Note: the PDK is modified. The flow below ran on ASAP7 with modified .lib files, in which the cells' delays, pin capacitances and power were randomly rescaled. The results are therefore not those of the original ASAP7. The other PDK files (.lef, .gds, wire RC) are unchanged.

==> src/rtl/baser_block_lock_ctrl.sv <==
// Block-lock controller for the BASE-R 64B/66B receive path: sync-header
// based lock FSM with bit-slip request, checker gating and statistics.
module baser_block_lock_ctrl #(
  parameter int HDR_WIDTH    = 2,
  parameter int SH_CNT_MAX   = 64,
  parameter int SH_INVLD_MAX = 16,
  parameter int SLIP_WAIT    = 2
) (
  input  logic                 clk,
  input  logic                 i_rst_n,
  input  logic                 i_valid,
  input  logic [HDR_WIDTH-1:0] i_sh,
  input  logic                 i_clear_counts,
  output logic                 o_block_lock,
  output logic                 o_slip,
  output logic                 o_chk_enable,
  output logic [1:0]           o_state,
  output logic [31:0]          o_slip_count,
  output logic [31:0]          o_lock_loss_count
);

  typedef enum logic [1:0] {
    ST_HUNT      = 2'd0,
    ST_SLIP_WAIT = 2'd1,
    ST_LOCKED    = 2'd2
  } state_t;

  localparam logic [6:0]  SH_CNT_MAX_C   = 7'(SH_CNT_MAX);
  localparam logic [4:0]  SH_INVLD_MAX_C = 5'(SH_INVLD_MAX);
  localparam logic [3:0]  SLIP_WAIT_C    = 4'(SLIP_WAIT);
  localparam logic [31:0] CNT_SAT        = 32'hFFFF_FFFF;

  state_t      r_state;
  logic [6:0]  r_sh_cnt;
  logic [4:0]  r_sh_invld_cnt;
  logic [3:0]  r_wait_cnt;
  logic        r_block_lock;
  logic        r_slip;
  logic [31:0] r_slip_count;
  logic [31:0] r_lock_loss_count;

  state_t      w_state_nxt;
  logic [6:0]  w_sh_cnt_nxt;
  logic [4:0]  w_sh_invld_cnt_nxt;
  logic [3:0]  w_wait_cnt_nxt;
  logic        w_block_lock_nxt;
  logic        w_slip_nxt;
  logic        w_slip_inc;
  logic        w_loss_inc;
  logic [31:0] w_slip_count_nxt;
  logic [31:0] w_lock_loss_count_nxt;

  logic        w_sh_valid;
  logic [6:0]  w_sh_cnt_inc;
  logic [4:0]  w_sh_invld_cnt_inc;

  // Only 01 and 10 are legal sync headers, i.e. the two bits differ.
  assign w_sh_valid         = i_sh[1] ^ i_sh[0];
  assign w_sh_cnt_inc       = r_sh_cnt + 7'd1;
  assign w_sh_invld_cnt_inc = r_sh_invld_cnt + {4'd0, ~w_sh_valid};

  // NOTE: every always_comb output gets a default first so no path can leave it unassigned (no latches).
  always_comb begin
    w_state_nxt        = r_state;
    w_sh_cnt_nxt       = r_sh_cnt;
    w_sh_invld_cnt_nxt = r_sh_invld_cnt;
    w_wait_cnt_nxt     = r_wait_cnt;
    w_block_lock_nxt   = r_block_lock;
    w_slip_nxt         = 1'b0;
    w_slip_inc         = 1'b0;
    w_loss_inc         = 1'b0;

    if (i_valid) begin
      unique case (r_state)
        ST_HUNT: begin
          if (w_sh_valid) begin
            if (w_sh_cnt_inc == SH_CNT_MAX_C) begin
              w_state_nxt        = ST_LOCKED;
              w_block_lock_nxt   = 1'b1;
              w_sh_cnt_nxt       = 7'd0;
              w_sh_invld_cnt_nxt = 5'd0;
            end else begin
              w_sh_cnt_nxt = w_sh_cnt_inc;
            end
          end else begin
            w_state_nxt    = ST_SLIP_WAIT;
            w_sh_cnt_nxt   = 7'd0;
            w_wait_cnt_nxt = SLIP_WAIT_C;
            w_slip_nxt     = 1'b1;
            w_slip_inc     = 1'b1;
          end
        end

        ST_SLIP_WAIT: begin
          // Header contents are meaningless until the aligner has settled.
          if (r_wait_cnt <= 4'd1) begin
            w_state_nxt    = ST_HUNT;
            w_wait_cnt_nxt = 4'd0;
            w_sh_cnt_nxt   = 7'd0;
          end else begin
            w_wait_cnt_nxt = r_wait_cnt - 4'd1;
          end
        end

        ST_LOCKED: begin
          // Loss of lock is checked before window end so it wins a tie.
          if (w_sh_invld_cnt_inc == SH_INVLD_MAX_C) begin
            w_state_nxt        = ST_SLIP_WAIT;
            w_block_lock_nxt   = 1'b0;
            w_sh_cnt_nxt       = 7'd0;
            w_sh_invld_cnt_nxt = 5'd0;
            w_wait_cnt_nxt     = SLIP_WAIT_C;
            w_slip_nxt         = 1'b1;
            w_slip_inc         = 1'b1;
            w_loss_inc         = 1'b1;
          end else if (w_sh_cnt_inc == SH_CNT_MAX_C) begin
            w_sh_cnt_nxt       = 7'd0;
            w_sh_invld_cnt_nxt = 5'd0;
          end else begin
            w_sh_cnt_nxt       = w_sh_cnt_inc;
            w_sh_invld_cnt_nxt = w_sh_invld_cnt_inc;
          end
        end

        default: begin
          w_state_nxt        = ST_HUNT;
          w_block_lock_nxt   = 1'b0;
          w_sh_cnt_nxt       = 7'd0;
          w_sh_invld_cnt_nxt = 5'd0;
          w_wait_cnt_nxt     = 4'd0;
        end
      endcase
    end
  end

  // Statistics: clear beats increment, increments saturate at all-ones.
  always_comb begin
    w_slip_count_nxt      = r_slip_count;
    w_lock_loss_count_nxt = r_lock_loss_count;
    if (i_clear_counts) begin
      w_slip_count_nxt      = 32'd0;
      w_lock_loss_count_nxt = 32'd0;
    end else begin
      if (w_slip_inc && (r_slip_count != CNT_SAT)) begin
        w_slip_count_nxt = r_slip_count + 32'd1;
      end
      if (w_loss_inc && (r_lock_loss_count != CNT_SAT)) begin
        w_lock_loss_count_nxt = r_lock_loss_count + 32'd1;
      end
    end
  end

  // NOTE: state registers use non-blocking assignments so every flop samples pre-edge values.
  always_ff @(posedge clk or negedge i_rst_n) begin
    if (!i_rst_n) begin
      r_state           <= ST_HUNT;
      r_sh_cnt          <= 7'd0;
      r_sh_invld_cnt    <= 5'd0;
      r_wait_cnt        <= 4'd0;
      r_block_lock      <= 1'b0;
      r_slip            <= 1'b0;
      r_slip_count      <= 32'd0;
      r_lock_loss_count <= 32'd0;
    end else begin
      r_state           <= w_state_nxt;
      r_sh_cnt          <= w_sh_cnt_nxt;
      r_sh_invld_cnt    <= w_sh_invld_cnt_nxt;
      r_wait_cnt        <= w_wait_cnt_nxt;
      r_block_lock      <= w_block_lock_nxt;
      r_slip            <= w_slip_nxt;
      r_slip_count      <= w_slip_count_nxt;
      r_lock_loss_count <= w_lock_loss_count_nxt;
    end
  end

  assign o_block_lock      = r_block_lock;
  assign o_chk_enable      = r_block_lock;
  assign o_slip            = r_slip;
  assign o_state           = r_state;
  assign o_slip_count      = r_slip_count;
  assign o_lock_loss_count = r_lock_loss_count;

endmodule
==> config.mk <==
export PLATFORM = asap7
export DESIGN_NAME = baser_block_lock_ctrl
export DESIGN_NICKNAME = d
export VERILOG_FILES = /design/src/rtl/baser_block_lock_ctrl.sv
export SDC_FILE = /design/constraint.sdc
export NUM_CORES = 1
export LEC_CHECK = 0
export BUFFER_PORTS_ARGS = -buffer_cell BUFx2_ASAP7_75t_R
export CAP_MARGIN = 15
export CORE_UTILIZATION = 30
export CORNER = WC
export DETAILED_ROUTE_END_ITERATION = 6
export GPL_TIMING_DRIVEN = 0
export PLACE_DENSITY = 0.51
export SKIP_CTS_REPAIR_TIMING = 1
export SLEW_MARGIN = 20
export SYNTH_ARGS = -nofsm -noshare
export SYNTH_HDL_FRONTEND = slang
export SYNTH_SLANG_ARGS = --single-unit
export TNS_END_PERCENT = 20
export WC_NLDM_LIB_FILES = /design/modified/asap7sc7p5t_AO_RVT_SS_nldm_211120.lib /design/modified/asap7sc7p5t_INVBUF_RVT_SS_nldm_220122.lib /design/modified/asap7sc7p5t_OA_RVT_SS_nldm_211120.lib /design/modified/asap7sc7p5t_SIMPLE_RVT_SS_nldm_211120.lib /design/modified/asap7sc7p5t_SEQ_RVT_SS_nldm_220123.lib
==> constraint.sdc <==
# times in ps, capacitances in fF
create_clock -name clk -period 610 [get_ports clk]
set_clock_uncertainty 20 [all_clocks]
set_input_delay 61 -clock clk [delete_from_list [all_inputs] [get_ports clk]]
set_output_delay 61 -clock clk [all_outputs]
set_load 0.5 [all_outputs]
==> asap7_excerpts/config.mk <==
# From asap7/config.mk (excerpt)
# The design's config.mk overrides what is set with ?=.
export DONT_USE_CELLS          = *x1p*_ASAP7* *xp*_ASAP7*
export DONT_USE_CELLS          += SDF* ICG*
export IO_PLACER_H             ?= M4
export IO_PLACER_V             ?= M5
export MIN_ROUTING_LAYER       ?= M2
export MIN_CLK_ROUTING_LAYER   ?= M4
export MAX_ROUTING_LAYER       ?= M7
==> asap7_excerpts/tech.lef <==
# From asap7/lef/asap7_tech_1x_201209.lef (excerpt)
LAYER M2
  TYPE ROUTING ;
  DIRECTION HORIZONTAL ;
  WIDTH 0.018 ;
  PITCH 0.045 0.036 ;
END M2
LAYER M3
  TYPE ROUTING ;
  DIRECTION VERTICAL ;
  PITCH 0.036 ;
  WIDTH 0.018 ;
END M3
LAYER M4
  TYPE ROUTING ;
  DIRECTION HORIZONTAL ;
  PITCH 0.048 ;
  WIDTH 0.024 ;
END M4
LAYER M5
  TYPE ROUTING ;
  DIRECTION VERTICAL ;
  PITCH 0.048 ;
  WIDTH 0.024 ;
END M5
LAYER M6
  TYPE ROUTING ;
  DIRECTION HORIZONTAL ;
  PITCH 0.064 ;
  WIDTH 0.032 ;
END M6
LAYER M7
  TYPE ROUTING ;
  DIRECTION VERTICAL ;
  PITCH 0.064 ;
  WIDTH 0.032 ;
  TYPE ROUTING ;
  DIRECTION VERTICAL ;
END M7
# From asap7/lef/asap7sc7p5t_28_R_1x_220121a.lef (excerpt)
SITE asap7sc7p5t
  CLASS CORE ;
  SIZE 0.054 BY 0.270 ;
END asap7sc7p5t
==> asap7_excerpts/setRC.tcl <==
# From asap7/setRC.tcl (excerpt)
# Resistance in kohm and capacitance in fF, per um of wire. Final timing uses extracted values instead.
set_layer_rc -layer M2 -resistance 4.62311E-02 -capacitance 1.84542E-01
set_layer_rc -layer M3 -resistance 3.63251E-02 -capacitance 1.53955E-01
set_layer_rc -layer M4 -resistance 2.03083E-02 -capacitance 1.89434E-01
set_layer_rc -layer M5 -resistance 1.93005E-02 -capacitance 1.71593E-01
set_layer_rc -layer M6 -resistance 1.18619E-02 -capacitance 1.76146E-01
set_layer_rc -layer M7 -resistance 1.25311E-02 -capacitance 1.47030E-01
set_wire_rc -signal -resistance 3.23151E-02 -capacitance 1.73323E-01
set_wire_rc -clock -resistance 5.13971E-02 -capacitance 1.44549E-01
==> asap7_excerpts/modified/cells.lib <==
/* Modified .lib (not the original ASAP7 values) */
/* An excerpt, not the whole library; the values are the modified ones that the flow read. It holds,
   for a selection of cell families, the type with the most total area after synthesis (run 1). Some
   cells of the worst setup path after synthesis (run 1) are included. Delay tables are given for
   some arcs of that path, cut to the rows and columns near its slews and loads. Further tables are
   examples, with their first few index points only. All files have the units and conditions of the
   first. Other cells, attributes and tables are omitted. */
/* /design/modified/asap7sc7p5t_AO_RVT_SS_nldm_211120.lib (modified) */
library (asap7sc7p5t_AO_RVT_SS_nldm_211120) {
  delay_model : table_lookup;
  capacitive_load_unit (1,ff);
  leakage_power_unit : "1pW";
  time_unit : "1ps";
  voltage_unit : "1V";
  nom_voltage : 0.63;
  lu_table_template (delay_template_7x7_x1) {
    variable_1 : input_net_transition;
    variable_2 : total_output_net_capacitance;
  }
  cell (AO21x1_ASAP7_75t_R) {
    area : 0.08748;
    leakage_power () {
      value : 893.519;
    }
    pin (Y) {
      direction : output;
      function : "(A1 * A2) + (B)";
    }
    pin (A1) {
      direction : input;
      capacitance : 0.519651;
    }
    pin (A2) {
      direction : input;
      capacitance : 0.533535;
    }
    pin (B) {
      direction : input;
      capacitance : 0.534432;
    }
  }
  cell (AOI21x1_ASAP7_75t_R) {
    area : 0.11664;
    pin (Y) {
      direction : output;
      function : "(!A1 * !B) + (!A2 * !B)";
      timing () {
        related_pin : "A2";
        timing_sense : negative_unate;
        timing_type : combinational;
        cell_rise (delay_template_7x7_x1) {
          index_1 ("20, 40");
          index_2 ("0.36, 0.72, 1.44");
          values ( \
            "17.081, 19.575, 24.3817", \
            "20.7598, 23.7558, 29.3251" \
          );
        }
      }
    }
    pin (A1) {
      direction : input;
      capacitance : 1.03974;
    }
    pin (A2) {
      direction : input;
      capacitance : 0.894206;
    }
    pin (B) {
      direction : input;
      capacitance : 1.07701;
    }
  }
}
/* /design/modified/asap7sc7p5t_INVBUF_RVT_SS_nldm_220122.lib (modified) */
library (asap7sc7p5t_INVBUF_RVT_SS_nldm_211120) {
  lu_table_template (delay_template_7x7_x1) {
    variable_1 : input_net_transition;
    variable_2 : total_output_net_capacitance;
  }
  power_lut_template (power_template_7x7_x1) {
    variable_1 : input_transition_time;
    variable_2 : total_output_net_capacitance;
  }
  cell (BUFx2_ASAP7_75t_R) {
    area : 0.0729;
    leakage_power () {
      value : 697.783;
    }
    pin (Y) {
      direction : output;
      function : "A";
      timing () {
        related_pin : "A";
        timing_sense : positive_unate;
        timing_type : combinational;
        cell_rise (delay_template_7x7_x1) {
          index_1 ("5, 10, 20");
          index_2 ("1.44, 2.88");
          values ( \
            "18.7935, 22.8727", \
            "20.2542, 24.3517", \
            "23.0207, 27.0812" \
          );
        }
      }
    }
    pin (A) {
      direction : input;
      capacitance : 0.369745;
    }
  }
  cell (INVx1_ASAP7_75t_R) {
    area : 0.04374;
    leakage_power () {
      value : 275.792;
    }
    pin (Y) {
      direction : output;
      function : "!A";
      timing () {
        related_pin : "A";
        timing_sense : negative_unate;
        timing_type : combinational;
        cell_rise (delay_template_7x7_x1) {
          index_1 ("5, 10");
          index_2 ("0.72, 1.44");
          values ( \
            "12.9168, 19.0103", \
            "15.2172, 21.3526" \
          );
        }
      }
      internal_power () {
        related_pin : "A";
        rise_power (power_template_7x7_x1) {
          index_1 ("5, 10");
          index_2 ("0.72, 1.44, 2.88");
          values ( \
            "0.150529, 0.152853, 0.154505", \
            "0.146226, 0.149538, 0.151486" \
          );
        }
      }
    }
    pin (A) {
      direction : input;
      capacitance : 0.434075;
    }
  }
}
/* /design/modified/asap7sc7p5t_OA_RVT_SS_nldm_211120.lib (modified) */
library (asap7sc7p5t_OA_RVT_SS_nldm_211120) {
  lu_table_template (delay_template_7x7_x1) {
    variable_1 : input_net_transition;
    variable_2 : total_output_net_capacitance;
  }
  cell (OAI21x1_ASAP7_75t_R) {
    area : 0.11664;
    leakage_power () {
      value : 649.131;
    }
    pin (Y) {
      direction : output;
      function : "(!A1 * !A2) + (!B)";
      timing () {
        related_pin : "A1";
        timing_sense : negative_unate;
        timing_type : combinational;
        cell_rise (delay_template_7x7_x1) {
          index_1 ("5, 10");
          index_2 ("0.72, 1.44, 2.88");
          values ( \
            "13.6009, 17.8095, 26.0974", \
            "14.8706, 19.0592, 27.4067" \
          );
        }
      }
    }
    pin (A1) {
      direction : input;
      capacitance : 1.01796;
    }
    pin (A2) {
      direction : input;
      capacitance : 0.865623;
    }
    pin (B) {
      direction : input;
      capacitance : 1.15588;
    }
  }
}
/* /design/modified/asap7sc7p5t_SIMPLE_RVT_SS_nldm_211120.lib (modified) */
library (asap7sc7p5t_SIMPLE_RVT_SS_nldm_211120) {
  lu_table_template (delay_template_7x7_x1) {
    variable_1 : input_net_transition;
    variable_2 : total_output_net_capacitance;
  }
  power_lut_template (power_template_7x7_x1) {
    variable_1 : input_transition_time;
    variable_2 : total_output_net_capacitance;
  }
  cell (AND3x1_ASAP7_75t_R) {
    area : 0.08748;
    leakage_power () {
      value : 588.042;
    }
    pin (Y) {
      direction : output;
      function : "(A * B * C)";
      timing () {
        related_pin : "A";
        timing_sense : positive_unate;
        timing_type : combinational;
        cell_rise (delay_template_7x7_x1) {
          index_1 ("5, 10");
          index_2 ("0.72, 1.44");
          values ( \
            "22.6541, 26.7752", \
            "23.5092, 27.606" \
          );
        }
      }
      internal_power () {
        related_pin : "C";
        rise_power (power_template_7x7_x1) {
          index_1 ("5, 10");
          index_2 ("0.72, 1.44");
          values ( \
            "0.122772, 0.127334", \
            "0.119842, 0.124303" \
          );
        }
      }
    }
    pin (A) {
      direction : input;
      capacitance : 0.488315;
    }
    pin (B) {
      direction : input;
      capacitance : 0.454908;
    }
    pin (C) {
      direction : input;
      capacitance : 0.454205;
    }
  }
  cell (NAND2x1_ASAP7_75t_R) {
    area : 0.08748;
    leakage_power () {
      value : 713.93;
    }
    pin (Y) {
      direction : output;
      function : "(!A) + (!B)";
      timing () {
        related_pin : "A";
        timing_sense : negative_unate;
        timing_type : combinational;
        cell_rise (delay_template_7x7_x1) {
          index_1 ("5, 10");
          index_2 ("0.72, 1.44");
          values ( \
            "11.926, 15.7076", \
            "13.236, 17.05" \
          );
        }
      }
    }
    pin (A) {
      direction : input;
      capacitance : 0.739919;
    }
    pin (B) {
      direction : input;
      capacitance : 0.739555;
    }
  }
  cell (NOR3x1_ASAP7_75t_R) {
    area : 0.16038;
    leakage_power () {
      value : 1026.25;
    }
    pin (Y) {
      direction : output;
      function : "(!A * !B * !C)";
      timing () {
        related_pin : "A";
        timing_sense : negative_unate;
        timing_type : combinational;
        cell_rise (delay_template_7x7_x1) {
          index_1 ("5, 10");
          index_2 ("0.72, 1.44, 2.88");
          values ( \
            "9.86637, 13.2852, 19.9333", \
            "10.623, 14.0789, 20.763" \
          );
        }
      }
    }
    pin (A) {
      direction : input;
      capacitance : 0.840922;
    }
    pin (B) {
      direction : input;
      capacitance : 0.81515;
    }
    pin (C) {
      direction : input;
      capacitance : 0.784468;
    }
  }
  cell (OR3x1_ASAP7_75t_R) {
    area : 0.08748;
    leakage_power () {
      value : 781.131;
    }
    pin (Y) {
      direction : output;
      function : "(A) + (B) + (C)";
      timing () {
        related_pin : "B";
        timing_sense : positive_unate;
        timing_type : combinational;
        cell_fall (delay_template_7x7_x1) {
          index_1 ("40, 80, 160");
          index_2 ("0.72, 1.44");
          values ( \
            "66.4625, 73.8235", \
            "76.4358, 84.0926", \
            "90.7938, 98.8384" \
          );
        }
      }
      timing () {
        related_pin : "C";
        timing_sense : positive_unate;
        timing_type : combinational;
        cell_fall (delay_template_7x7_x1) {
          index_1 ("40, 80, 160");
          index_2 ("0.72, 1.44, 2.88");
          values ( \
            "66.4488, 73.7829, 85.7498", \
            "74.2959, 81.917, 94.1749", \
            "85.0608, 93.2053, 106.09" \
          );
        }
      }
    }
    pin (A) {
      direction : input;
      capacitance : 0.543687;
    }
    pin (B) {
      direction : input;
      capacitance : 0.505794;
    }
    pin (C) {
      direction : input;
      capacitance : 0.50631;
    }
  }
  cell (OR4x2_ASAP7_75t_R) {
    area : 0.11664;
    pin (Y) {
      direction : output;
      function : "(A) + (B) + (C) + (D)";
      timing () {
        related_pin : "B";
        timing_sense : positive_unate;
        timing_type : combinational;
        cell_fall (delay_template_7x7_x1) {
          index_1 ("20, 40, 80");
          index_2 ("1.44, 2.88, 5.76");
          values ( \
            "93.1575, 102.884, 118.09", \
            "98.3556, 108.111, 123.284", \
            "109.708, 119.423, 134.506" \
          );
        }
      }
    }
    pin (A) {
      direction : input;
      capacitance : 0.546881;
    }
    pin (B) {
      direction : input;
      capacitance : 0.50269;
    }
    pin (C) {
      direction : input;
      capacitance : 0.500342;
    }
    pin (D) {
      direction : input;
      capacitance : 0.518052;
    }
  }
  cell (OR5x1_ASAP7_75t_R) {
    area : 0.11664;
    pin (Y) {
      direction : output;
      function : "(A) + (B) + (C) + (D) + (E)";
      timing () {
        related_pin : "D";
        timing_sense : positive_unate;
        timing_type : combinational;
        cell_fall (delay_template_7x7_x1) {
          index_1 ("40, 80");
          index_2 ("0.72, 1.44, 2.88, 5.76");
          values ( \
            "100.964, 110.38, 125.252, 149.286", \
            "108.507, 117.93, 132.756, 156.771" \
          );
        }
      }
    }
    pin (A) {
      direction : input;
      capacitance : 0.478227;
    }
    pin (B) {
      direction : input;
      capacitance : 0.430392;
    }
    pin (C) {
      direction : input;
      capacitance : 0.428862;
    }
    pin (D) {
      direction : input;
      capacitance : 0.430129;
    }
    pin (E) {
      direction : input;
      capacitance : 0.466953;
    }
  }
  cell (TIEHIx1_ASAP7_75t_R) {
    area : 0.04374;
    leakage_power () {
      value : 0.812534;
    }
    pin (H) {
      direction : output;
      function : "1";
    }
  }
  cell (XNOR2x2_ASAP7_75t_R) {
    area : 0.16038;
    leakage_power () {
      value : 1311.98;
    }
    pin (Y) {
      direction : output;
      function : "(A * B) + (!A * !B)";
      timing () {
        related_pin : "A";
        timing_sense : positive_unate;
        timing_type : combinational;
        when : "B";
        cell_rise (delay_template_7x7_x1) {
          index_1 ("5, 10");
          index_2 ("1.44, 2.88, 5.76");
          values ( \
            "41.2492, 48.8617, 62.0148", \
            "42.961, 50.5763, 63.7307" \
          );
        }
      }
    }
    pin (A) {
      direction : input;
      capacitance : 0.80295;
    }
    pin (B) {
      direction : input;
      capacitance : 0.764324;
    }
  }
}
/* /design/modified/asap7sc7p5t_SEQ_RVT_SS_nldm_220123.lib (modified) */
library (asap7sc7p5t_SEQ_RVT_SS_nldm_220123) {
  lu_table_template (delay_template_7x7) {
    variable_1 : input_net_transition;
    variable_2 : total_output_net_capacitance;
  }
  power_lut_template (passive_power_template_7x1) {
    variable_1 : input_transition_time;
  }
  cell (DFFASRHQNx1_ASAP7_75t_R) {
    area : 0.37908;
    leakage_power () {
      value : 2522.77;
    }
    pin (QN) {
      direction : output;
      function : "IQN";
      timing () {
        related_pin : "CLK";
        timing_sense : non_unate;
        timing_type : rising_edge;
        cell_fall (delay_template_7x7) {
          index_1 ("5, 10");
          index_2 ("0.72, 1.44, 2.88");
          values ( \
            "61.0624, 68.1708, 78.9594", \
            "62.4548, 69.5792, 80.37" \
          );
        }
      }
    }
    pin (CLK) {
      direction : input;
      capacitance : 0.364545;
      internal_power () {
        when : "(!D * !RESETN * !SETN * !QN)";
        rise_power (passive_power_template_7x1) {
          index_1 ("5, 10, 20");
          values ( \
            "0.354488, 0.351862, 0.347704" \
          );
        }
      }
    }
    pin (D) {
      direction : input;
      capacitance : 0.443361;
    }
    pin (RESETN) {
      direction : input;
      capacitance : 0.591381;
    }
    pin (SETN) {
      direction : input;
      capacitance : 0.862184;
    }
    ff (IQN,IQNN) {
      clear : "!SETN";
      clocked_on : "CLK";
      next_state : "!D";
      preset : "!RESETN";
    }
  }
}
Results with the modified .lib:
# Word-level counts from Yosys, hierarchy flattened
# Cells that the tools add are included.
# totals
ff_bits	84
input_bits	6
output_inout_bits	69
# op_classes
addsub	5
magnitude_cmp	1
eq_ne	12
n_mux	33
bitwise_logic	3
n_reduce_logical	10
# ops
cell	n
two-way mux 32 bit	4
adder 32 x 1 -> 32 bit (second input constant)	2
inequality test 32 bit (second input constant)	2
two-way mux 7 bit	4
one-hot mux 7 bit (3 select lines)	1
two-way mux 5 bit	4
one-hot mux 5 bit (3 select lines)	1
two-way mux 4 bit	3
one-hot mux 4 bit (3 select lines)	1
inequality test 2 bit (second input constant)	5
two-way mux 1 bit	8
two-way mux 2 bit	4
AND reduction 4 bit	2
adder 7 x 1 -> 7 bit (second input constant)	1
equality test 7 bit (second input constant)	1
one-hot mux 2 bit (3 select lines)	1
adder 5 x 1 -> 5 bit	1
equality test 5 bit (second input constant)	1
AND reduction 5 bit	1
less-or-equal comparator 4 x 1 -> 1 bit (second input constant)	1
nonzero test 2 bit	2
subtractor 4 x 1 -> 4 bit (second input constant)	1
inequality test 3 bit (second input constant)	1
one-hot mux 1 bit (3 select lines)	1
other kinds (9)	11

# Depth between registers and ports, before layout
# Gate-level depths: netlist (run 1).
# logic_depth
ltp_word	10
depth_mapped	10
depth_no_buf	6

# Worst setup path before layout (run 1)
# Ideal clock, no wire load.
# synth_path
path_type	register to register
start	register r_lock_loss_count[11] (netlist: o_lock_loss_count[11])
end	register r_lock_loss_count[31] (netlist: o_lock_loss_count[31])
setup_time_ps	28.9
arrival_time_ps	567.2
required_ps	561.1
setup_slack_ps	-6.1
path_stages_with_launch	7
n_path_buf	0
cell_sequence	DFFASRHQNx1 -> OR4x2 -> OR5x1 -> OR3x1 -> OR4x2 -> OR3x1 -> AOI21x1
# synth_via
elab_chain_len	3
word_cells_on_any_way	6
cone_classes	add/sub (1); eq/ne (1); mux (2); reduce/logical (2)
# synth_rtl
element	line_no	rtl
from (decl)	40	logic [31:0] r_lock_loss_count;
from (signal assigned)	172	r_lock_loss_count <= w_lock_loss_count_nxt;
adder 32 x 1 -> 32 bit / inequality test 32 bit (equally long branches)	148, 147	
two-way mux 32 bit / logical AND 1 bit (equally long branches)	147	if (w_loss_inc && (r_lock_loss_count != CNT_SAT)) begin
two-way mux 32 bit / nonzero test 2 bit (equally long branches)	-	
# Parallel ways exist; a longest one is shown, timed or not. The select of a mux whose other input is x is not followed.
# A chain may end at the register's enable or synchronous reset.

# Worst setup path after layout (run 1)
# Ends and elaborated chain as after synthesis.

# Cells and area after synthesis (run 1), for the excerpt's cell types
# synth_cells_by_type
lib_cell	n	total_area_um2
DFFASRHQNx1	84	31.843
INVx1	90	3.937
AND3x1	36	3.149
OR3x1	36	3.149
BUFx2	38	2.770
OAI21x1	21	2.449
AO21x1	26	2.274
NAND2x1	26	2.274
XNOR2x2	11	1.764
AOI21x1	11	1.283
NOR3x1	8	1.283
OR5x1	11	1.283
OR4x2	8	0.933
TIEHIx1	1	0.044
types not in the excerpt (21)	122	13.166
all cells	529	71.602

# Worst setup path after synthesis (run 1), arc by arc
# Ideal clock, no wire load.
# synth_launch
path_type	register to register
launch_clock_arrival_ps	0.0
# synth_path_arcs
lib_cell	arc	edges	in_slew_ps	load_cap_fF	cell_delay_ps	t_out_ps
DFFASRHQNx1	CLK->QN	rise->fall	0.0	2.66	75.9	75.9
OR4x2	B->Y	fall->fall	43.9	1.86	102.3	178.2
OR5x1	D->Y	fall->fall	40.3	2.32	119.5	297.7
OR3x1	B->Y	fall->fall	57.5	1.01	73.8	371.5
OR4x2	B->Y	fall->fall	30.0	3.06	106.5	478.0
OR3x1	C->Y	fall->fall	49.2	0.89	70.0	548.0
AOI21x1	A2->Y	fall->rise	28.0	0.44	19.2	567.2
# synth_path_end
arrival_time_ps	567.2
required_ps	561.1
setup_slack_ps	-6.1

Results with the modified .lib:
==> qor.yml, run 1 <==
run_status:
  run_status: "finished with violations"
  failed_checks: "setup timing"
finish:
  postLayoutCellArea_sq_um: 88.8
  layoutNonFillerInstCount: 829
  final_layout_size_suffix_gt1_share_pct: 32.8
  syn2layout_area_growth_pct: 24.1
  fillers: 1195
  final_nets: 718
  antenna_cells_inserted: 0
synthesis:
  synthFlopType: "DFFASRHQNx1"
  synthCells: 529
  ys_types: 35
  synth_area_sq_um: 71.6
  synth_common_cells: "INVx1, DFFASRHQNx1, BUFx2, AND3x1, OR3x1"
  ys_seq_area_share_pct: 44.5
  top_area_cells_in_the_synthesized_netlist: "DFFASRHQNx1, INVx1, AND3x1, OR3x1, BUFx2"
  postSynthRegisterBits: 84
  synthesized_area_fraction_occupied_by_xor_and_xnor_cells_pct: 2.69
  synth_async_sr_flop_share_pct: 100
  syn-mean-instance-area_sq_um: 0.135
  synth_comb_area_leader: "simple AND/OR/NAND/NOR gates"
  compound_gate_fraction_of_synth_area_pct: 16.3
  synthSimpleGateAreaFrac_pct: 26.7
  post-synth-top-count-cell: "INVx1"
  synth-warning-count: 1
  synthDominantCellAreaShare_pct: 44.5
  post-synth-top-area-cell: "DFFASRHQNx1"
  synth-adder-area-share_pct: 0
floorplanning:
  floorplan.initialDensity_pct: 30.8
  die_width_um: 17.4
  die_area_sq_um: 304
  io_pins: 75
  row_count: 56
  core_area_sq_um: 233
  chipHeight_um: 17.4
route:
  route.detailed.drc: 0
  m2_length_um: 670
  route.m4.wl_um: 119
  dr.pass1.iters: 3
  drt-initial-drc-count: 137
  vias: 5519
  detail_route.wl_per_cell_um: 1.95
  routed_wl_um: 1620
  avgViaCountPerCell: 6.66
  m3RoutedLength_um: 779
  drtAntennaViolNets: 0
placed_design:
  hpwlAfterDp_um: 1180
  globalplace.congestion: 0.542
  buffer_ports.inserted: 72
  numPlacedInstances: 798
  dpl_cell_area_sq_um: 84.4
clocking:
  cts-root-to-sink-buffers: 2
  cts_tree: "built"
  cts_inserted_buffers: 9
  worst_skew_pair.late_latency_ps: 69
  tritoncts_num_sinks: 84
  htree_num_levels: 3
  cts.reportedPaths.clkPinSlew_ps: 28
  clock_tree.root_cell: "BUFx4"
sta:
  holdWs_ps: 11.9
  setup_tns_ps: -46.5
  achievable_frequency_mhz: 1580
  timing.final.crit_period_ps: 631
  finalSetupViolCount: 4
  grt_setup_unrepaired: "yes"
  tightest_slew_ps: 122
  worst_slack_ps: -21.0
  final.period_utilization_pct: 103
  timing_max_transition_violations_final: 0
  slew_headroom_pct: 62.0
  report.final.hold_viol_count: 0
worst_setup_path:
  critical_path_class: "flop to flop"
  cp_data_required_time_ps: 632
  timing.reg2reg.worst_path_depth: 7
  regToRegStartpoint: "o_lock_loss_count[11]"
  startpoint_class: "flop"
  timing.critical_path.to_type: "flop"
  setup.reg_to_reg.worst_slack_ps: -21
  cp_data_arrival_time_ps: 653
  r2r-end: "o_lock_loss_count[31]"
  maximum_net_fanout_on_the_critical_path: 5
power_and_ir_drop:
  share_clk_of_total_power_pct: 25.9
  sequentialPowerShare_pct: 49.1
  power_density_mw_per_mm2: 3610
  comb_power_share_pct: 24.9
  net-switching-power_uw: 89.8
  post-layout-total-power_uw: 321
  p_int_uw: 230
  ir_drop_uv: 1400
  power.leakage_uw: 0.473
  power_switching_share_pct: 28.0
min_path:
  hold_path.class: "primary input to async pin"
global_route:
  grt_use_total_pct: 6.44
  grt_pass1_wl_um: 2540
  grt_max_degree: 35
  grt_remaining_overflow: 0
  first_global_vias: 5012
flow_run:
  maxCapViolCount: 0
-- layout make-up --
| cell class | instances | area [sq um] | area share, % |
|---|---|---|---|
| plain buffers | 40 | 3.27 | 3.68 |
| multi-input cells | 313 | 32.7 | 36.8 |
| clock inverters | 5 | 0.933 | 1.05 |
| clock buffers | 11 | 1.30 | 1.46 |
| flip-flops and latches | 84 | 31.8 | 35.8 |
| well taps | 112 | 3.27 | 3.68 |
| inverters | 90 | 3.94 | 4.43 |
| tie cells | 84 | 3.67 | 4.14 |
| repair buffers | 90 | 7.95 | 8.94 |
-- kinds of logic after synthesis --
kind of cell	after synthesis
DFF	84
other	1
AOI/OAI and AO/OA	104
and+or+nand+nor	197
buffers and inverters	131
xor gates and xnor gates	12
-- sequential cells by signal (all words and copies together), names as in the netlist --
| signal | cells |
|---|---|
| o_lock_loss_count | 32 |
| o_block_lock | 1 |
| o_state | 2 |
| r_sh_invld_cnt | 5 |
| o_slip_count | 32 |
| r_wait_cnt | 4 |
| r_sh_cnt | 7 |
| o_slip | 1 |
-- critical path, stage by stage (launching register included) --
cell and delay [ps]:
DFFASRHQNx1 86, OR4x2 108, OR5x1 104, BUFx6f 26, OR3x1 63, OR4x2 105
OR3x1 72, AOI21x1 21
-- worst max-delay path by stage --
stage | slack (ps) | endpoint | depth (start not counted) | startpoint
floorplan | 1 | o_lock_loss_count[31] | 6 | o_lock_loss_count[11]
global placement | -30 | o_slip_count[12] | 9 | o_slip_count[1]
detailed placement | -37 | o_slip_count[12] | 9 | o_slip_count[1]
CTS | -42 | o_slip_count[12] | 9 | o_slip_count[1]
global route | -31 | o_lock_loss_count[31] | 7 | o_lock_loss_count[11]
finish | -21 | o_lock_loss_count[31] | 7 | o_lock_loss_count[11]
-- metal layers --
| metal | vias up | global-route usage (%) | share of wire [%] |
|---|---|---|---|
| M1 | 2083 | - | - |
| M2 | 3114 | 15.3 | 41 |
| M3 | 275 | 12.7 | 48 |
| M4 | 47 | 1.97 | 7.4 |
| M5 | 0 | 1.62 | 3.0 |
| M6 | 0 | 0 | 0 |
| M7 | - | 0 | 0 |
-- per-stage QoR --
stage | setup slack [ps] | util, %
after global routing | -31.1 | 38.2
after global placement | -30.1 | 36.0
after detailed placement | -36.5 | 36.3
after floorplan | 1.08 | -
after CTS | -42.1 | 37.2
final | -21.0 | 38.2
-- power by group through the flow --
stage / sequential [uW] / combinational [uW] / clock, uW
floorplan: 160 / 65.2 / 0
global placement: 161 / 75.4 / 0
detailed placement: 161 / 77.5 / 0
CTS: 157 / 77.6 / 85.5
global route: 158 / 84.1 / 89.2
finish: 158 / 79.8 / 83.2
-- placed cells by master, fill, tap and decap left out, types with 4 or more instances in the layout --
cell type      n
OA211x2       17
DFFASRHQNx1   84
BUFx2        107
OR3x1         35
NOR2x1         9
OR5x1         11
NAND2x1       26
AND2x2        14
XNOR2x2       11
OR4x2          8
OR2x2         12
BUFx3          4
AND4x1         5
OA21x2        18
TIEHIx1       84
INVx1         90
OAI21x1       21
OR5x2          4
BUFx6f        15
AND3x1        36
OR4x1         24
AOI21x1       11
BUFx4          9
NOR3x1         8
AOI211x1       4
AO21x1        26
(Power assumes the default switching activity.)
==> run 2: changes to the inputs <==
--- a/config.mk
+++ b/config.mk
@@ -7,6 +7,7 @@
 export LEC_CHECK = 0
 export BUFFER_PORTS_ARGS = -buffer_cell BUFx2_ASAP7_75t_R
 export CAP_MARGIN = 15
+export CORE_ASPECT_RATIO = 1.2
 export CORE_UTILIZATION = 30
 export CORNER = WC
 export DETAILED_ROUTE_END_ITERATION = 6
Results with the modified .lib:
==> run 2 against run 1 <==
- the flow still finishes with violations (setup timing)
- critical path depth did not move
- worst hold slack got worse by 7.9 ps
- die area barely moved
- utilization fell by 0.42 points
- register-to-register slack barely moved
- wire length fell by 0.49%
- fmax barely moved
- worst setup slack improved by 0.14 ps
- combinational power rose by 1%
- largest cell class unchanged
==> qor.yml, run 2 (synthesis gave the netlist of run 1 again) <==
worst_setup_path:
  critical_path_class: "flop to flop"
  cp_data_arrival_time_ps: 655
  cpPeakStageDelay_ps: 110
  cp_data_required_time_ps: 634
  maximum_net_fanout_on_the_critical_path: 4
  critical_path_buf_inv_count: 1
  crit_slowest_cell: "OR4x2"
  timing.critical_path.to_type: "flop"
  startpoint_class: "flop"
  critical_path_cell_by_cell: "OR4x2 -> OR5x1 -> BUFx6f -> OR3x1 -> OR4x2 -> OR3x1 -> AOI21x1"
  cpLargestDelayFamily: "simple AND/OR/NAND/NOR gates"
finish:
  layoutNonFillerInstCount: 841
  syn2layout_area_growth_pct: 23.9
  layout_utilization_pct: 37.8
  final_cell_mix: "BUFx2, INVx1, DFFASRHQNx1, TIEHIx1, AND3x1"
  final_layout_size_suffix_gt1_share_pct: 32.8
  register_area_sq_um: 31.8
  postLayoutCellArea_sq_um: 88.7
  fillers: 1231
  multi_input_area_sq_um: 32.7
  final_nets: 718
  antenna_cells_inserted: 0
  layout_commonest_cell: "BUFx2"
global_route:
  grt_max_degree: 29
  grt_pass1_wl_um: 2510
  grt_use_total_pct: 6.30
  grt_remaining_overflow: 0
  first_global_vias: 4968
sta:
  worst_slack_ps: -20.9
  final.period_utilization_pct: 103
  tightest_slew_ps: 112
  holdWs_ps: 3.95
  timing_max_transition_violations_final: 0
  timing.final.crit_period_ps: 631
  achievable_frequency_mhz: 1590
  slew_headroom_pct: 65.0
  grt_setup_unrepaired: "yes"
  report.final.hold_viol_count: 0
  finalSetupViolCount: 4
flow_run:
  maxCapViolCount: 0
placed_design:
  dpl_cell_area_sq_um: 85.1
  globalplace.congestion: 0.548
  numPlacedInstances: 811
  hpwlAfterDp_um: 1190
  buffer_ports.inserted: 72
route:
  m2_length_um: 644
  drt-initial-drc-count: 112
  vias: 5556
  detail_route.wl_per_cell_um: 1.91
  avgViaCountPerCell: 6.61
  routed_wl_um: 1610
  route.detailed.drc: 0
  route.m4.wl_um: 104
  m3RoutedLength_um: 810
  dr.pass1.iters: 4
  drtAntennaViolNets: 0
floorplanning:
  die_area_sq_um: 305
  core_area_sq_um: 235
  floorplan.initialDensity_pct: 30.5
  die_width_um: 16.1
  row_count: 62
  io_pins: 75
  chipHeight_um: 18.9
min_path:
  hold_path.class: "primary input to flop"
clocking:
  htree_num_levels: 3
  cts-root-to-sink-buffers: 2
  tritoncts_num_sinks: 84
  clock_tree.root_cell: "BUFx4"
  cts_inserted_buffers: 9
  cts_tree: "built"
  cts.reportedPaths.clkPinSlew_ps: 29
  worst_skew_pair.late_latency_ps: 67
run_status:
  run_status: "finished with violations"
  failed_checks: "setup timing"
power_and_ir_drop:
  power_density_mw_per_mm2: 3500
  power.leakage_uw: 0.473
  ir_drop_uv: 1060
run 2: changes by cell type in the layout (fill, tap and decap cells not counted), sizes merged:
cell	change
INV	+2
CKINVDC	-2
run 2: cell type report:
cell class | count | share of cell area (%)
clock buffer | 11 | 1.25
clock inverter | 5 | 0.427
inverter | 90 | 4.44
timing repair buffer | 91 | 9.40
tap | 124 | 4.07
buffer | 39 | 3.57
sequential | 84 | 35.9
multi-input combinational | 313 | 36.8
tie | 84 | 4.14
run 2: final timing paths:
path / start / to / slack [ps] / depth (start not counted)
worst min register to register: r_wait_cnt[3] / r_wait_cnt[3] / 44 / 1
min in group asynchronous: i_rst_n / o_lock_loss_count[6] / 15 / 4
worst max-delay path: o_lock_loss_count[12] / o_lock_loss_count[31] / -21 / 7
worst min-delay path: i_clear_counts / o_slip_count[4] / 4 / 3
worst max register to register: o_lock_loss_count[12] / o_lock_loss_count[31] / -21 / 7
max in group asynchronous: i_rst_n / o_slip_count[9] / 502 / 5
run 2: power breakdown:
group / internal (uW) / total, uW / switching, uW
clock network: 31.9 / 71.8 / 39.8
registers: 149 / 158 / 8.78
logic: 42.1 / 80.9 / 38.4
total: 223 / 310 / 87.0
run 2: through the flow:
step	worst slack [ps]	total power (uW)	TNS, ps
after global placement	-27.3	236	-112
after floorplan	1.08	225	0
after detailed placement	-30.5	239	-126
after CTS	-34.3	310	-187
final	-20.9	310	-57.7
after global routing	-26.9	321	-103
run 2: worst min-delay path, cell delays in order:
cell,delay (ps)
BUFx2,17
AOI21x1,11
OA21x2,21
run 2: metal layers:
layer,global-route usage (%),vias to the layer above,share of wire (%)
M6,0,0,0
M2,14.5,3143,40
M3,12.7,279,50
M7,0,-,0
M1,-,2083,-
M5,2.10,0,3.2
M4,1.41,51,6.5
==> run 3: changes to the inputs <==
--- a/config.mk
+++ b/config.mk
@@ -8,6 +8,7 @@
 export BUFFER_PORTS_ARGS = -buffer_cell BUFx2_ASAP7_75t_R
 export CAP_MARGIN = 15
 export CORE_ASPECT_RATIO = 1.2
+export CORE_MARGIN = 0.5
 export CORE_UTILIZATION = 30
 export CORNER = WC
 export DETAILED_ROUTE_END_ITERATION = 6
Results with the modified .lib:
==> run 3 against run 2 <==
- the run still ends with setup timing unresolved
- clock power grew 6.8%
- total power increased by 0.70%
- flip-flop and latch count stayed put
- non-clock buffer count fell by 4
- cell count shrank 0.59%
- utilization fell by 0.32 points
- combinational power fell by 3.6%
- fmax decreased by 0.26%
- wire length shrank 3.4%
- critical endpoint unchanged
==> qor.yml, run 3 (synthesis gave the netlist of run 1 again) <==
sta:
  report.final.hold_viol_count: 0
  timing.final.crit_period_ps: 633
  achievable_frequency_mhz: 1580
  timing_max_transition_violations_final: 0
  slew_headroom_pct: 62.8
  worst_slack_ps: -22.5
  tightest_slew_ps: 119
  grt_setup_unrepaired: "yes"
  finalSetupViolCount: 4
  final.period_utilization_pct: 104
worst_setup_path:
  critical_path_cell_by_cell: "BUFx6f -> OR4x2 -> OR5x1 -> BUFx6f -> OR3x1 -> OR4x2 -> OR3x1 -> AOI21x1"
  cpLargestDelayFamily: "simple AND/OR/NAND/NOR gates"
  worstSetupStartpoint: "o_lock_loss_count[10]"
  setup.reg_to_reg.worst_slack_ps: -23
  critical_path_cell_count: 8
  timing.reg2reg.worst_path_depth: 8
  startpoint_class: "flop"
  maximum_net_fanout_on_the_critical_path: 5
  critical_path_buf_inv_count: 2
  cp-endpoint: "o_lock_loss_count[31]"
  cp_data_arrival_time_ps: 655
  timing.critical_path.to_type: "flop"
  regToRegStartpoint: "o_lock_loss_count[10]"
  crit_slowest_cell: "OR5x1"
  cpPeakStageDelay_ps: 106
  cp_data_required_time_ps: 633
  critical_path_class: "flop to flop"
  r2r-end: "o_lock_loss_count[31]"
floorplanning:
  core_area_sq_um: 235
  io_pins: 75
  chipHeight_um: 17.9
  row_count: 62
  die_width_um: 15.1
  die_area_sq_um: 271
  floorplan.initialDensity_pct: 30.5
clocking:
  cts_inserted_buffers: 9
  cts_tree: "built"
  htree_num_levels: 3
  cts-root-to-sink-buffers: 2
  clock_tree.root_cell: "BUFx4"
  worst_skew_pair.late_latency_ps: 67
  tritoncts_num_sinks: 84
  cts.reportedPaths.clkPinSlew_ps: 27
placed_design:
  placement.setup.worst_slack_ps: -36.0
  globalplace.congestion: 0.539
  buffer_ports.inserted: 72
  hpwlAfterDp_um: 1140
  dpl_cell_area_sq_um: 84.8
run_status:
  run_status: "finished with violations"
  failed_checks: "setup timing"
finish:
  postLayoutCellArea_sq_um: 88.0
  final_cell_mix: "BUFx2, INVx1, DFFASRHQNx1, TIEHIx1, AND3x1"
  antenna_cells_inserted: 0
  layout_commonest_cell: "BUFx2"
  final_layout_size_suffix_gt1_share_pct: 32.3
  syn2layout_area_growth_pct: 22.9
  final_nets: 714
power_and_ir_drop:
  power_density_mw_per_mm2: 3550
  ir_drop_uv: 1090
  power.leakage_uw: 0.464
route:
  drt-initial-drc-count: 99
  avgViaCountPerCell: 6.51
  route.detailed.drc: 0
  routed_wl_um: 1560
  vias: 5445
  m3RoutedLength_um: 784
  drtAntennaViolNets: 0
  detail_route.wl_per_cell_um: 1.86
  route.m4.wl_um: 101
  m2_length_um: 626
  dr.pass1.iters: 3
flow_run:
  maxCapViolCount: 0
min_path:
  hold_path.class: "primary input to async pin"
global_route:
  grt_remaining_overflow: 0
  grt_max_degree: 32
  grt_use_total_pct: 6.99
  grt_pass1_wl_um: 2440
  first_global_vias: 4912
## run 3: how the worst min path moves through the flow
stage,endpoint,slack [ps],cells past startpoint
6_report,o_lock_loss_count[11],17,3
5_1_grt,o_lock_loss_count[11],15,3
4_1_cts,o_lock_loss_count[9],-18,1
3_5_place_dp,r_wait_cnt[3],46,1
3_3_place_gp,r_wait_cnt[3],42,1
2_1_floorplan,o_block_lock,20,0
## run 3: layout make-up
type	count	area, sq um
plain buffers	39	3.15
clock buffers	14	1.52
clock inverters	1	0.0729
fillers	1221	147
inverters	90	3.94
multi-input cells	313	32.7
flip-flops and latches	84	31.8
well taps	124	3.62
tie cells	84	3.67
repair buffers	87	7.51
## run 3: stage by stage
step | utilization, % | instances | hold WS (ps) | TNS (ps) | total power, uW
floorplan | - | 612 | 19.5 | 0 | 225
global placement | 35.8 | 808 | 41.9 | -111 | 236
detailed placement | 36.1 | 810 | 46.0 | -144 | 238
CTS | 36.7 | 825 | -18.5 | -213 | 314
global route | 37.4 | 836 | 15.1 | -122 | 323
finish | 37.4 | 836 | 16.7 | -66.9 | 312
## run 3: worst min-delay path, delay by kind of cell
family	cells	cell delay, ps
buffers and inverters	3	73
## run 3: power breakdown
part / switching [uW] / internal [uW] / leakage, uW / total, uW
logic: 37.6 / 40.0 / 0.356 / 78.0
clock network: 38.0 / 38.6 / 0.00975 / 76.7
registers: 8.84 / 149 / 0.0981 / 158
## run 3: routing by layer
| layer | up-vias | part of all wire, % | global-route usage, % |
|---|---|---|---|
| M1 | 2074 | - | - |
| M2 | 3050 | 40 | 16.2 |
| M3 | 273 | 50 | 14.1 |
| M4 | 48 | 6.5 | 1.38 |
| M5 | 0 | 2.8 | 2.31 |
| M6 | 0 | 0 | 0 |
| M7 | - | 0 | 0 |
